This design was run with a modified .lib file in place of the original IHP SG13G2 PDK's. Gate delays, capacitances and power were changed (see the excerpt below), so these are not the results of the original IHP SG13G2. The PDK's .lef, .gds and wire RC files are unchanged.

**src/rtl/hazard_sched.sv**
```systemverilog
// Hazard scheduler for the 5-stage MIPS core: tracks E/M/W destination records,
// chooses D-stage forward sources, raises stall, and interlocks the mult/div unit.
module hazard_sched #(
  parameter int unsigned MULT_LAT = 5,
  parameter int unsigned DIV_LAT  = 10
) (
  input  logic        clk,
  input  logic        reset,
  input  logic [4:0]  D_rs,
  input  logic [4:0]  D_rt,
  input  logic [1:0]  D_rs_tuse,
  input  logic [1:0]  D_rt_tuse,
  input  logic [4:0]  D_dst,
  input  logic [1:0]  D_tnew,
  input  logic        D_memsrc,
  input  logic        D_md_start,
  input  logic        D_md_div,
  input  logic        D_md_use,
  output logic        stall,
  output logic [31:0] D_FMUX1_slt,
  output logic [31:0] D_FMUX2_slt,
  output logic        md_busy
);

  localparam logic [4:0] MULT_CNT = 5'(MULT_LAT);
  localparam logic [4:0] DIV_CNT  = 5'(DIV_LAT);

  // W's tnew and the md/div flags of M and W never influence any decision,
  // so only the fields that matter are carried past E.
  logic [4:0] e_dst, m_dst, w_dst;
  logic [1:0] e_tnew, m_tnew;
  logic       e_mem, m_mem, w_mem;
  logic       e_md, e_div;
  logic [4:0] md_cnt;

  logic [2:0] rs_res, rt_res;
  logic       md_stall;

  // Returns {stall, select} for one source operand; youngest match wins.
  function automatic logic [2:0] resolve(input logic [4:0] src, input logic [1:0] tuse);
    logic [1:0] e_eff;
    e_eff   = (e_tnew == 2'd0) ? 2'd1 : e_tnew;
    resolve = {1'b0, 2'd3};
    if (src != 5'd0) begin
      if (src == e_dst) begin
        resolve = {(e_eff > tuse), 2'd3};
      end else if (src == m_dst) begin
        if (m_tnew > tuse)
          resolve = {1'b1, 2'd3};
        else if (m_tnew == 2'd0 && !m_mem)
          resolve = {1'b0, 2'd0};
      end else if (src == w_dst) begin
        resolve = {1'b0, (w_mem ? 2'd2 : 2'd1)};
      end
    end
  endfunction

  always_comb begin
    rs_res      = resolve(D_rs, D_rs_tuse);
    rt_res      = resolve(D_rt, D_rt_tuse);
    md_busy     = (md_cnt != 5'd0);
    md_stall    = (D_md_use | D_md_start) & (md_busy | e_md);
    stall       = rs_res[2] | rt_res[2] | md_stall;
    D_FMUX1_slt = {30'd0, rs_res[1:0]};
    D_FMUX2_slt = {30'd0, rt_res[1:0]};
  end

  always_ff @(posedge clk or negedge reset) begin
    if (!reset) begin
      e_dst  <= '0;
      e_tnew <= '0;
      e_mem  <= 1'b0;
      e_md   <= 1'b0;
      e_div  <= 1'b0;
      m_dst  <= '0;
      m_tnew <= '0;
      m_mem  <= 1'b0;
      w_dst  <= '0;
      w_mem  <= 1'b0;
      md_cnt <= '0;
    end else begin
      w_dst  <= m_dst;
      w_mem  <= m_mem;
      m_dst  <= e_dst;
      m_tnew <= (e_tnew != 2'd0) ? e_tnew - 2'd1 : 2'd0;
      m_mem  <= e_mem;
      if (stall) begin
        e_dst  <= '0;
        e_tnew <= '0;
        e_mem  <= 1'b0;
        e_md   <= 1'b0;
        e_div  <= 1'b0;
      end else begin
        e_dst  <= D_dst;
        e_tnew <= D_tnew;
        e_mem  <= D_memsrc;
        e_md   <= D_md_start;
        e_div  <= D_md_div;
      end
      if (e_md)
        md_cnt <= e_div ? DIV_CNT : MULT_CNT;
      else if (md_cnt != 5'd0)
        md_cnt <= md_cnt - 5'd1;
    end
  end

endmodule
```
**config.mk**
```make
export PLATFORM = ihp-sg13g2
export DESIGN_NAME = hazard_sched
export DESIGN_NICKNAME = d
export VERILOG_FILES = /design/src/rtl/hazard_sched.sv
export SDC_FILE = /design/constraint.sdc
export NUM_CORES = 1
export LEC_CHECK = 0
export BUFFER_PORTS_ARGS = -buffer_cell sg13g2_buf_2
export CAP_MARGIN = 20
export CORE_UTILIZATION = 44
export DETAILED_ROUTE_END_ITERATION = 7
export LIB_FILES = /design/modified/sg13g2_stdcell_typ_1p20V_25C.lib
export PLACE_DENSITY = 0.78
export SLEW_MARGIN = 20
export SYNTH_ARGS = -nofsm -noshare
export SYNTH_HDL_FRONTEND = slang
export SYNTH_SLANG_ARGS = --single-unit
```
**constraint.sdc**
```tcl
create_clock -name clk -period 1.6 [get_ports clk]
set_clock_uncertainty 0.15 [all_clocks]
set_input_delay 0.08 -clock clk [delete_from_list [all_inputs] [get_ports clk]]
set_output_delay 0.08 -clock clk [all_outputs]
set_load 0.1 [all_outputs]
```
**ihp-sg13g2_excerpts/config.mk**
```make
# Excerpt of ihp-sg13g2/config.mk
# The design's config.mk overrides what is set with ?=.
export DONT_USE_CELLS += \
sg13g2_lgcp_1 \
sg13g2_sighold \
sg13g2_slgcp_1 \
sg13g2_dfrbp_2
export CORE_MARGIN ?= 17.5
export PLACE_DENSITY ?= 0.65
export MIN_ROUTING_LAYER    ?= Metal2
export MAX_ROUTING_LAYER    ?= Metal5
```
**ihp-sg13g2_excerpts/tech.lef**
```lef
# Excerpt of ihp-sg13g2/lef/sg13g2_tech.lef
LAYER Metal1
  TYPE ROUTING ;
  DIRECTION HORIZONTAL ;
  PITCH 0.42 ;
  WIDTH 0.16 ;
END Metal1
LAYER Metal2
  TYPE ROUTING ;
  DIRECTION VERTICAL ;
  PITCH 0.48 ;
  WIDTH 0.20 ;
END Metal2
LAYER Metal3
  TYPE ROUTING ;
  DIRECTION HORIZONTAL ;
  PITCH 0.42 ;
  WIDTH 0.20 ;
END Metal3
LAYER Metal4
  TYPE ROUTING ;
  DIRECTION VERTICAL ;
  PITCH 0.48 ;
  WIDTH 0.20 ;
END Metal4
LAYER Metal5
  TYPE ROUTING ;
  DIRECTION HORIZONTAL ;
  PITCH 0.42 ;
  WIDTH 0.20 ;
END Metal5
# Excerpt of ihp-sg13g2/lef/sg13g2_stdcell.lef
SITE CoreSite
  CLASS CORE ;
  SIZE 0.48 BY 3.78 ;
END CoreSite
```
**ihp-sg13g2_excerpts/setRC.tcl**
```tcl
# Excerpt of ihp-sg13g2/setRC.tcl
# kohm/um and pF/um, for estimates until the routed wires are extracted.
set_layer_rc -layer Metal2 -resistance 2.53519E-03 -capacitance 1.69121E-04
set_layer_rc -layer Metal3 -resistance 1.54329E-03 -capacitance 1.82832E-04
set_layer_rc -layer Metal4 -resistance 6.31424E-04 -capacitance 1.66454E-04
set_layer_rc -layer Metal5 -resistance 6.84051E-04 -capacitance 8.57431E-05
set_wire_rc -signal -resistance 2.07259E-03 -capacitance 1.73072E-04
set_wire_rc -clock -resistance 2.48603E-03 -capacitance 1.44812E-04
```
**ihp-sg13g2_excerpts/modified/cells.lib**
```liberty
/* modified .lib: these are not the original PDK's values */
/* Excerpt of the modified library that the flow read. It holds, for a selection of cell families,
   the type with the most total area after synthesis. Some cells of the worst setup path after
   layout are included. Delay tables are given for some arcs of that path, cut to the rows and
   columns near its slews and loads. Where several tables fit an arc's edges, the slowest sets its
   delay; tables that set no delay on this path are left out. The other tables are samples, cut to
   their first index points. Other cells, attributes and tables are omitted. */
/* /design/modified/sg13g2_stdcell_typ_1p20V_25C.lib (modified) */
library (sg13g2_stdcell_typ_1p20V_25C) {
  delay_model : table_lookup;
  capacitive_load_unit (1,pf);
  leakage_power_unit : "1pW";
  time_unit : "1ns";
  voltage_unit : "1V";
  nom_voltage : 1.2;
  power_lut_template (POWER_7x7ds1) {
    variable_1 : input_transition_time;
    variable_2 : total_output_net_capacitance;
  }
  lu_table_template (TIMING_DELAY_7x7ds1) {
    variable_1 : input_net_transition;
    variable_2 : total_output_net_capacitance;
  }
  power_lut_template (passive_POWER_7x1ds1) {
    variable_1 : input_transition_time;
  }
  cell (sg13g2_a21oi_1) {
    area : 9.072;
    cell_leakage_power : 68.6862;
    pin (Y) {
      direction : "output";
      function : "!((A1*A2)+B1)";
    }
    pin (A1) {
      direction : "input";
      capacitance : 0.00358656;
    }
    pin (A2) {
      direction : "input";
      capacitance : 0.00362889;
    }
    pin (B1) {
      direction : "input";
      capacitance : 0.00342517;
    }
  }
  cell (sg13g2_a21oi_2) {
    area : 14.5152;
    pin (Y) {
      direction : "output";
      function : "!((A1*A2)+B1)";
      timing () {
        related_pin : "A1";
        timing_sense : negative_unate;
        timing_type : combinational;
        cell_fall (TIMING_DELAY_7x7ds1) {
          index_1 ("0.0186, 0.0966, 0.174");
          index_2 ("0.001, 0.0468, 0.078");
          values ( \
            "0.0425915, 0.157682, 0.233433", \
            "0.0751942, 0.207279, 0.283574", \
            "0.0951851, 0.250737, 0.331425" \
          );
        }
      }
    }
    pin (A1) {
      direction : "input";
      capacitance : 0.00691752;
    }
    pin (A2) {
      direction : "input";
      capacitance : 0.00723553;
    }
    pin (B1) {
      direction : "input";
      capacitance : 0.00671173;
    }
  }
  cell (sg13g2_a221oi_1) {
    area : 14.5152;
    pin (Y) {
      direction : "output";
      function : "!((A1*A2)+(B1*B2)+C1)";
      timing () {
        related_pin : "B1";
        timing_sense : negative_unate;
        timing_type : combinational;
        when : "(A1 * !A2 * B2 * !C1)";
        cell_rise (TIMING_DELAY_7x7ds1) {
          index_1 ("0.0186, 0.0966");
          index_2 ("0.001, 0.0234");
          values ( \
            "0.112614, 0.349554", \
            "0.144084, 0.384621" \
          );
        }
      }
    }
    pin (A1) {
      direction : "input";
      capacitance : 0.00353019;
    }
    pin (A2) {
      direction : "input";
      capacitance : 0.00357294;
    }
    pin (B1) {
      direction : "input";
      capacitance : 0.00348019;
    }
    pin (B2) {
      direction : "input";
      capacitance : 0.0035945;
    }
    pin (C1) {
      direction : "input";
      capacitance : 0.00339852;
    }
  }
  cell (sg13g2_and4_1) {
    area : 14.5152;
    cell_leakage_power : 104.817;
    pin (X) {
      direction : "output";
      function : "(A*B*C*D)";
      timing () {
        related_pin : "A";
        timing_sense : positive_unate;
        timing_type : combinational;
        cell_rise (TIMING_DELAY_7x7ds1) {
          index_1 ("0.0186, 0.0966");
          index_2 ("0.001, 0.0234, 0.039");
          values ( \
            "0.0978534, 0.169119, 0.208307", \
            "0.12372, 0.195575, 0.234694" \
          );
        }
      }
    }
    pin (A) {
      direction : "input";
      capacitance : 0.00191951;
    }
    pin (B) {
      direction : "input";
      capacitance : 0.00202159;
    }
    pin (C) {
      direction : "input";
      capacitance : 0.00201786;
    }
    pin (D) {
      direction : "input";
      capacitance : 0.00202431;
    }
  }
  cell (sg13g2_buf_1) {
    area : 7.2576;
    cell_leakage_power : 56.2617;
    pin (X) {
      direction : "output";
      function : "A";
      internal_power () {
        related_pin : "A";
        rise_power (POWER_7x7ds1) {
          index_1 ("0.0186, 0.0966, 0.174");
          index_2 ("0.001, 0.0234");
          values ( \
            "0.00874306, 0.00937036", \
            "0.00832787, 0.00884204", \
            "0.00838599, 0.00876318" \
          );
        }
      }
    }
    pin (A) {
      direction : "input";
      capacitance : 0.00201442;
    }
  }
  cell (sg13g2_buf_16) {
    area : 45.36;
    pin (X) {
      direction : "output";
      function : "A";
      timing () {
        related_pin : "A";
        timing_sense : positive_unate;
        timing_type : combinational;
        cell_fall (TIMING_DELAY_7x7ds1) {
          index_1 ("0.174, 0.3294, 0.6408");
          index_2 ("0.001, 0.3744");
          values ( \
            "0.15718, 0.245094", \
            "0.201993, 0.296007", \
            "0.263322, 0.368942" \
          );
        }
      }
    }
    pin (A) {
      direction : "input";
      capacitance : 0.0151744;
    }
  }
  cell (sg13g2_dfrbpq_1) {
    area : 48.9888;
    cell_leakage_power : 352.256;
    pin (Q) {
      direction : "output";
      function : "IQ";
    }
    pin (CLK) {
      direction : "input";
      capacitance : 0.00265889;
      internal_power () {
        rise_power (passive_POWER_7x1ds1) {
          index_1 ("0.0186, 0.0966");
          values ( \
            "0.0154655, 0.0149247" \
          );
        }
      }
    }
    pin (D) {
      direction : "input";
      capacitance : 0.00136284;
    }
    pin (RESET_B) {
      direction : "input";
      capacitance : 0.00488319;
    }
    ff (IQ,IQN) {
      clear : "RESET_B'";
      clocked_on : "CLK";
      next_state : "D";
    }
  }
  cell (sg13g2_dfrbpq_2) {
    area : 50.8032;
    pin (Q) {
      direction : "output";
      function : "IQ";
      timing () {
        related_pin : "CLK";
        timing_sense : non_unate;
        timing_type : rising_edge;
        cell_fall (TIMING_DELAY_7x7ds1) {
          index_1 ("0.0186, 0.0966");
          index_2 ("0.001, 0.0468");
          values ( \
            "0.251862, 0.346045", \
            "0.308603, 0.402678" \
          );
        }
      }
    }
    pin (CLK) {
      direction : "input";
      capacitance : 0.0026679;
    }
    pin (D) {
      direction : "input";
      capacitance : 0.00136635;
    }
    pin (RESET_B) {
      direction : "input";
      capacitance : 0.00492549;
    }
    ff (IQ,IQN) {
      clear : "RESET_B'";
      clocked_on : "CLK";
      next_state : "D";
    }
  }
  cell (sg13g2_inv_1) {
    area : 5.4432;
    cell_leakage_power : 29.6115;
    pin (Y) {
      direction : "output";
      function : "!(A)";
      timing () {
        related_pin : "A";
        timing_sense : negative_unate;
        timing_type : combinational;
        cell_rise (TIMING_DELAY_7x7ds1) {
          index_1 ("0.0186, 0.0966");
          index_2 ("0.001, 0.0234, 0.039");
          values ( \
            "0.0283793, 0.117158, 0.176829", \
            "0.0549701, 0.175783, 0.237832" \
          );
        }
      }
    }
    pin (A) {
      direction : "input";
      capacitance : 0.00237998;
    }
  }
  cell (sg13g2_mux2_1) {
    area : 18.144;
    cell_leakage_power : 152.73;
    pin (X) {
      direction : "output";
      function : "(!S*A0)+(S*A1)";
      timing () {
        related_pin : "A0";
        timing_sense : positive_unate;
        timing_type : combinational;
        cell_rise (TIMING_DELAY_7x7ds1) {
          index_1 ("0.0186, 0.0966");
          index_2 ("0.001, 0.0234, 0.039");
          values ( \
            "0.0972031, 0.184091, 0.238706", \
            "0.140898, 0.228195, 0.282929" \
          );
        }
      }
    }
    pin (A0) {
      direction : "input";
      capacitance : 0.00255811;
    }
    pin (A1) {
      direction : "input";
      capacitance : 0.00265384;
    }
    pin (S) {
      direction : "input";
      capacitance : 0.00464629;
    }
  }
  cell (sg13g2_nand3_1) {
    area : 9.072;
    cell_leakage_power : 53.1827;
    pin (Y) {
      direction : "output";
      function : "!(A*B*C)";
      timing () {
        related_pin : "C";
        timing_sense : negative_unate;
        timing_type : combinational;
        cell_fall (TIMING_DELAY_7x7ds1) {
          index_1 ("0.174, 0.3294, 0.6408");
          index_2 ("0.001, 0.0234");
          values ( \
            "0.131853, 0.330242", \
            "0.162689, 0.389966", \
            "0.202922, 0.488888" \
          );
        }
      }
    }
    pin (A) {
      direction : "input";
      capacitance : 0.00299496;
    }
    pin (B) {
      direction : "input";
      capacitance : 0.00312987;
    }
    pin (C) {
      direction : "input";
      capacitance : 0.00309834;
    }
  }
  cell (sg13g2_nor3_1) {
    area : 9.072;
    cell_leakage_power : 44.6895;
    pin (Y) {
      direction : "output";
      function : "!(A+B+C)";
    }
    pin (A) {
      direction : "input";
      capacitance : 0.00234856;
    }
    pin (B) {
      direction : "input";
      capacitance : 0.00235736;
    }
    pin (C) {
      direction : "input";
      capacitance : 0.00226103;
    }
  }
  cell (sg13g2_nor3_2) {
    area : 16.3296;
    pin (Y) {
      direction : "output";
      function : "!(A+B+C)";
      timing () {
        related_pin : "A";
        timing_sense : negative_unate;
        timing_type : combinational;
        cell_rise (TIMING_DELAY_7x7ds1) {
          index_1 ("0.0966, 0.174");
          index_2 ("0.001, 0.0468");
          values ( \
            "0.101533, 0.323002", \
            "0.117459, 0.346261" \
          );
        }
      }
    }
    pin (A) {
      direction : "input";
      capacitance : 0.00449256;
    }
    pin (B) {
      direction : "input";
      capacitance : 0.0044864;
    }
    pin (C) {
      direction : "input";
      capacitance : 0.00434604;
    }
  }
  cell (sg13g2_o21ai_1) {
    area : 9.072;
    cell_leakage_power : 96.2464;
    pin (Y) {
      direction : "output";
      function : "!((A1+A2)*B1)";
      timing () {
        related_pin : "A1";
        timing_sense : negative_unate;
        timing_type : combinational;
        cell_rise (TIMING_DELAY_7x7ds1) {
          index_1 ("0.0186, 0.0966, 0.174");
          index_2 ("0.001, 0.0234, 0.039");
          values ( \
            "0.05481, 0.183374, 0.271407", \
            "0.0781856, 0.209946, 0.298211", \
            "0.0933849, 0.232687, 0.321275" \
          );
        }
      }
    }
    pin (A1) {
      direction : "input";
      capacitance : 0.0032704;
    }
    pin (A2) {
      direction : "input";
      capacitance : 0.00324038;
    }
    pin (B1) {
      direction : "input";
      capacitance : 0.00311334;
    }
  }
  cell (sg13g2_or2_1) {
    area : 9.072;
    cell_leakage_power : 76.9797;
    pin (X) {
      direction : "output";
      function : "(A+B)";
      timing () {
        related_pin : "A";
        timing_sense : positive_unate;
        timing_type : combinational;
        cell_rise (TIMING_DELAY_7x7ds1) {
          index_1 ("0.0186, 0.0966, 0.174");
          index_2 ("0.001, 0.0234");
          values ( \
            "0.0552394, 0.119894", \
            "0.0916598, 0.156827", \
            "0.115147, 0.181167" \
          );
        }
      }
    }
    pin (A) {
      direction : "input";
      capacitance : 0.00291312;
    }
    pin (B) {
      direction : "input";
      capacitance : 0.0027106;
    }
  }
  cell (sg13g2_tielo) {
    area : 7.2576;
    cell_leakage_power : 43.9645;
    pin (L_LO) {
      direction : "output";
      function : "0";
    }
  }
  cell (sg13g2_xor2_1) {
    area : 14.5152;
    cell_leakage_power : 107.194;
    pin (X) {
      direction : "output";
      function : "(A^B)";
      timing () {
        related_pin : "A";
        timing_sense : positive_unate;
        timing_type : combinational;
        when : "!B";
        cell_fall (TIMING_DELAY_7x7ds1) {
          index_1 ("0.0186, 0.0966");
          index_2 ("0.001, 0.0234");
          values ( \
            "0.116584, 0.198423", \
            "0.155054, 0.238242" \
          );
        }
      }
      internal_power () {
        related_pin : "B";
        rise_power (POWER_7x7ds1) {
          index_1 ("0.0186, 0.0966");
          index_2 ("0.001, 0.0234, 0.039");
          values ( \
            "0.0108355, 0.010197, 0.00986693", \
            "0.00977285, 0.0096882, 0.00947493" \
          );
        }
      }
    }
    pin (A) {
      direction : "input";
      capacitance : 0.00608999;
    }
    pin (B) {
      direction : "input";
      capacitance : 0.00544375;
    }
  }
}
```
Results with the modified .lib:
=== After elaboration in Yosys (flattened, before gate mapping) ===
Index checks and enable logic that the tools add are counted.

* Add/sub/neg operators: 2
* Order comparisons: 4
* Eq/ne operators: 6
* Multiplexer cells: 22
* Bitwise operators: 5
* Reduce and logical (&&, ||, !) cells: 9

{| class="wikitable"
|+ Operator list
! kind !! count
|-
| equality test 5 bit || 6
|-
| 2-to-1 mux 3 bit || 8
|-
| 2-to-1 mux 5 bit || 3
|-
| nonzero test 5 bit || 3
|-
| 2-to-1 mux 2 bit || 7
|-
| greater-than comparator 2 bit || 4
|-
| subtractor 5 x 1 -> 5 bit (second input constant) || 1
|-
| logical NOT 2 bit || 2
|-
| 2-to-1 mux 4 bit || 1
|-
| bitwise OR 1 bit || 4
|-
| nonzero test 2 bit || 2
|-
| 2-to-1 mux 1 bit || 3
|-
| subtractor 2 x 1 -> 2 bit (second input constant) || 1
|-
| bitwise AND 1 bit || 1
|-
| logical AND 1 bit || 1
|-
| logical NOT 1 bit || 1
|}

* Register bits after elaboration: 29
* Input bits: 27
* Output and inout bits: 66
* Logic and storage cells: 59

=== Logic depth before layout (Yosys ltp) ===
* Word-level depth: 10
* Depth in mapped cells: 6
* Mapped depth without buffers: 5

=== Worst setup path after synthesis ===
Ideal clock, no wire load.

* Path kind: flip-flop to output port
* Start: register e_dst[3]
* End: output stall
* Arrival: 1.899 ns
* Required time: 1.370 ns
* Slack: -0.529 ns
* Cell stages (with the launch flop): 7
* Buffers on the path: 1
* Cell sequence: dfrbpq_1 xor2_1 nor3_2 a21oi_2 a221oi_1 buf_2 nand3_1

* Longest elaborated chain between the ends: 5
* Elaborated cells on any way between the ends: 8
* Classes of those cells: eq/ne: 2; mux: 4; bitwise: 2

{| class="wikitable"
|+ Ends and longest elaborated chain
! item !! line !! RTL
|-
| start: declaration || 30 || <nowiki>logic [4:0] e_dst, m_dst, w_dst;</nowiki>
|-
| start signal: assignment || 94 || <nowiki>e_dst <= D_dst;</nowiki>
|-
| equality test 5 bit || 45 || <nowiki>if (src == e_dst) begin</nowiki>
|-
| 2-to-1 mux 3 bit || 45 ||
|-
| 2-to-1 mux 3 bit || 44 || <nowiki>if (src != 5'd0) begin</nowiki>
|-
| bitwise OR 1 bit (*) (2 in a row) || 63 || <nowiki>stall = rs_res[2] | rt_res[2] | md_stall;</nowiki>
|-
| end: declaration || 19 || <nowiki>output logic stall,</nowiki>
|}

Every way passes the cells marked *; elsewhere a longest branch is shown, timed or not.

=== Worst setup path after layout ===
* Start: register e_dst[4]
* End: output stall

Same word-level chain as after synthesis.

=== Cells and area after synthesis, for the excerpt's cell types ===
{| class="wikitable"
|+ Cells by type
! cell !! count !! area (um^2)
|-
| dfrbpq_1 || 29 || 1420.7
|-
| buf_1 || 62 || 450.0
|-
| xor2_1 || 16 || 232.2
|-
| and4_1 || 10 || 145.2
|-
| o21ai_1 || 10 || 90.7
|-
| nor3_1 || 9 || 81.6
|-
| a21oi_1 || 7 || 63.5
|-
| nand3_1 || 7 || 63.5
|-
| inv_1 || 8 || 43.5
|-
| nor3_2 || 2 || 32.7
|-
| mux2_1 || 1 || 18.1
|-
| or2_1 || 2 || 18.1
|-
| a21oi_2 || 1 || 14.5
|-
| a221oi_1 || 1 || 14.5
|-
| tielo || 1 || 7.3
|-
| other types (10) || 45 || 473.5
|-
| total || 211 || 3169.7
|}

=== Slew, load and delay along the final worst setup path ===
With extracted wires. A load is pins plus wire; the timer also models wire resistance, so a delay can differ from the table's value at that load.

* Path kind: flip-flop to output port
* Clock arrival at the launching flip-flop: 0.2665 ns

{| class="wikitable"
|+ Arcs
! cell !! timing arc !! transitions !! wire delay to the input (ns) !! input slew (ns) !! fanout !! load (pF) !! arc delay (ns) !! arrival at the output (ns)
|-
| dfrbpq_2 || CLK->Q || rise->fall || 0.0000 || 0.0442 || 3 || 0.0167 || 0.3026 || 0.5691
|-
| xor2_1 || A->X || fall->fall || 0.0001 || 0.0579 || 1 || 0.0080 || 0.1616 || 0.7308
|-
| nor3_2 || A->Y || fall->rise || 0.0001 || 0.1004 || 2 || 0.0125 || 0.1580 || 0.8889
|-
| a21oi_2 || A1->Y || rise->fall || 0.0001 || 0.1254 || 2 || 0.0062 || 0.0986 || 0.9877
|-
| a221oi_1 || B1->Y || fall->rise || 0.0000 || 0.0650 || 2 || 0.0084 || 0.2104 || 1.1982
|-
| nand3_1 || C->Y || rise->fall || 0.0001 || 0.1992 || 1 || 0.0163 || 0.2755 || 1.4738
|-
| buf_16 || A->X || fall->fall || 0.0002 || 0.2172 || 1 || 0.1030 || 0.1935 || 1.6674
|}

* Arrival: 1.6689 ns
* Required time: 1.3700 ns
* Slack: -0.2989 ns

Results with the modified .lib:
==> results.md <==
- Violated checks: negative setup slack
- Status: complete, but fails checks
- Cell Area, Synth: 3170 sq um
- GPL Wtd Cong: 0.567
- Syn Area/Cell: 15.0 sq um
- VDD IR max: 8.71 mV
- Routed Antenna Nets: 0
- Fmax: 527 MHz
- Tap Cells: 0
- Slew of the pin with the lowest slew margin: 0.270 ns
- Root buffer cell: buf_4
- Die width: 120 microns
- Max incr delay on CP: 0.30 ns
- Nets: 308
- Cell class contributing the biggest share of worst-path delay: simple AND/OR/NAND/NOR gates
- CP Class: reg2out
- Count of final setup violators: 15
- Cell Rows: 22
- Routed WL per cell: 22.4 microns
- Global-route wire length before repair: 9.65 mm
- Multi-input logic area: 1310 sq um
- H-tree levels: 3
- Yosys cell types: 25
- Commonest non-fill, non-tap cell in the layout: tielo
- Initial antenna violation count: 0
- Grt ovf: 0
- Vias per cell: 4.59
- Clock Pin Slew Worst Setup and Hold Paths: 0.04 ns
- Max Cap Violations: 0
- RSZ-0062 raised after global routing: yes
- Metal2 Wirelength: 3.43 mm
- Comb power frac: 32.9%
- Rel. slew slack: 89.2%
- Hold Vio Cnt, Final: 0
- # diodes: 0
- Pre-antenna DRT Iters: 4
- Non-Filler Instances: 286
- CP Data Arrival Time: 1.67 ns
- Crit path max fanout: 3
- Fill cells: 376
- Drt initial violations: 43
- Reg area: 1430 sq um
- Top_reg_cell synth: dfrbpq_1
- Via count: 1,312
- Post-placement cell count: 254
- Hold WC Path Type: reg2reg
- WL final: 6.39 mm
- Metal4 routed wirelength: 78 microns
- Largest net degree at the start of global routing: 9
- Flops & latches, synth: 29
- Worst-path cell chain: xor2_1, nor3_2, a21oi_2, a221oi_1, nand3_1, buf_16
- Critical path launch point type: register
- Synth top area share: 44.8%
- P_sw: 887 uW
- Clk pwr share: 15.1%
- Post-Synthesis Cells: 211
- Pwr/cell area: 840 nW/um^2
- Switching share of power: 25.4%
- Share of post-route cells with drive strength above 1: 23.4%
- CTS Buffer Depth: 2
- Ports: 93
- Setup crit end kind: output port
- Core footprint: 7030 sq um
- Max-fanout violation count: 0
- WL Metal3: 2.89 mm
- Yosys warning total: 1
- Buf/Inv on CP: 1
- # DRC: 0
- Total chip power: 3.50 mW
- Final setup margin: -0.299 ns
- Die height: 120 microns
- Final Cycle Share: 119%
- TritonCTS clock tree: done
- Slew Viols, Final: 0
- Yosys top cell by area: dfrbpq_1
- Post-layout minimum cycle time: 1.90 ns
- Sequential Power Share: 52.0%
- Static leakage: 146 nW
- Die footprint: 14,400 sq um
- Top sig layer: Metal4
- Worst-Skew Late Latency: 0.27 ns
- DP Wirelength: 5.20 mm
- Layout area overhead: 31.3%
- Cts bufs inserted: 9
- Initial core utilization: 45.1%
- Critical Path RT: 1.37 ns
- # clock sinks: 29
- Crit-path slowest cell: dfrbpq_2
- Port bufs: 32
- Synth top area cells: dfrbpq_1 45%, buf_1 14%, xor2_1 7.3%, xnor2_1 6.4%, and4_1 4.6%
- Sequential-to-total area share from yosys stat: 44.8%
- Most frequent cells in the layout: 60 x tielo, 28 x buf_2, 23 x dfrbpq_1
- Vias in the first global route: 1,430
- GRT Util Overall: 6.13%
- Internal power: 2.61 mW
==> Yosys cell counts (2+ instances only) <==
cell type,count
buf_1,62
dfrbpq_1,29
xor2_1,16
xnor2_1,14
and4_1,10
o21ai_1,10
nor3_1,9
inv_1,8
nor2_1,8
a21oi_1,7
nand3_1,7
and2_1,6
nand2_1,6
nor4_1,4
a22oi_1,2
nor2b_1,2
nor3_2,2
or2_1,2
==> power groups by stage <==
stage / Combinational [mW] / Sequential (mW) / Clock (mW)
2_1_floorplan: 0.799 / 1.81 / 0
3_3_place_gp: 0.973 / 1.82 / 0
3_5_place_dp: 0.991 / 1.83 / 0
4_1_cts: 1.06 / 1.82 / 0.537
5_1_grt: 1.21 / 1.83 / 0.574
6_report: 1.15 / 1.82 / 0.528
==> state kept, by name, indices dropped and copies added (netlist names) <==
register	cells
e_md	1
m_dst	5
e_div	1
w_dst	5
w_mem	1
m_tnew	2
e_mem	1
m_mem	1
md_cnt	5
e_tnew	2
e_dst	5
==> routing by layer <==
metal / track usage [%] / up-vias
Metal3: 9.87 / 14
Metal4: 0 / 0
Metal1: - / 751
Metal5: 0 / -
Metal2: 15.3 / 547
==> repair_timing <==
action / CTS / global route
hold buffers: 11 / 0
resized for setup: 13 / 11
endpoints found under the setup margin: 15 / 15
hold endpoints to repair: 12 / 0
setup buffers: 5 / 1
pin swaps: 4 / 30
gates cloned: 0 / 0
==> layout make-up <==
type                       count  area share (%)
clock buffer                  13            3.84
clock inverter                 3           0.392
timing repair buffer          63            18.3
multi-input combinational    110            31.6
tie                           60            10.5
sequential                    29            34.4
inverter                       8            1.05
==> kinds of logic (layout without fill, tap and decap cells) <==
group	count (synthesis)	count (layout)	share of synthesized area, %
AOI/OAI and AO/OA	21	21	6.47
xor gates and xnor gates	30	30	13.7
buffers and inverters	71	87	15.9
DFF	29	29	44.8
muxes	1	1	0.572
other	1	60	0.229
and+or+nand+nor	58	58	18.3
==> worst paths after layout <==
path                                    start             endpoint  slack (ns)  depth (start not counted)
max                        e_dst[4]$_DFF_PN0_                stall       -0.30                          6
min                           e_mem$_DFF_PN0_      m_mem$_DFF_PN0_        0.15                          0
max reg2reg                e_dst[4]$_DFF_PN0_  e_tnew[0]$_DFF_PN0_       -0.12                          8
min reg2reg                   e_mem$_DFF_PN0_      m_mem$_DFF_PN0_        0.15                          0
max in group asynchronous               reset   e_dst[2]$_DFF_PN0_        0.52                          3
min in group asynchronous               reset   m_dst[1]$_DFF_PN0_        0.43                          2
==> stage by stage <==
stage	area [sq um]	hold slack [ns]	setup WS [ns]	TNS [ns]	util, %
6_report	4160	0.149	-0.299	-1.84	59.2
4_1_cts	4070	0.152	-0.321	-1.54	57.9
3_3_place_gp	3610	0.113	-0.0456	-0.0456	51.4
2_1_floorplan	3600	0.0338	-0.499	-0.499	-
3_5_place_dp	3610	0.113	-0.0899	-0.283	51.4
5_1_grt	4160	0.162	-0.459	-3.84	59.2
Power figures use the tool's default switching activity.
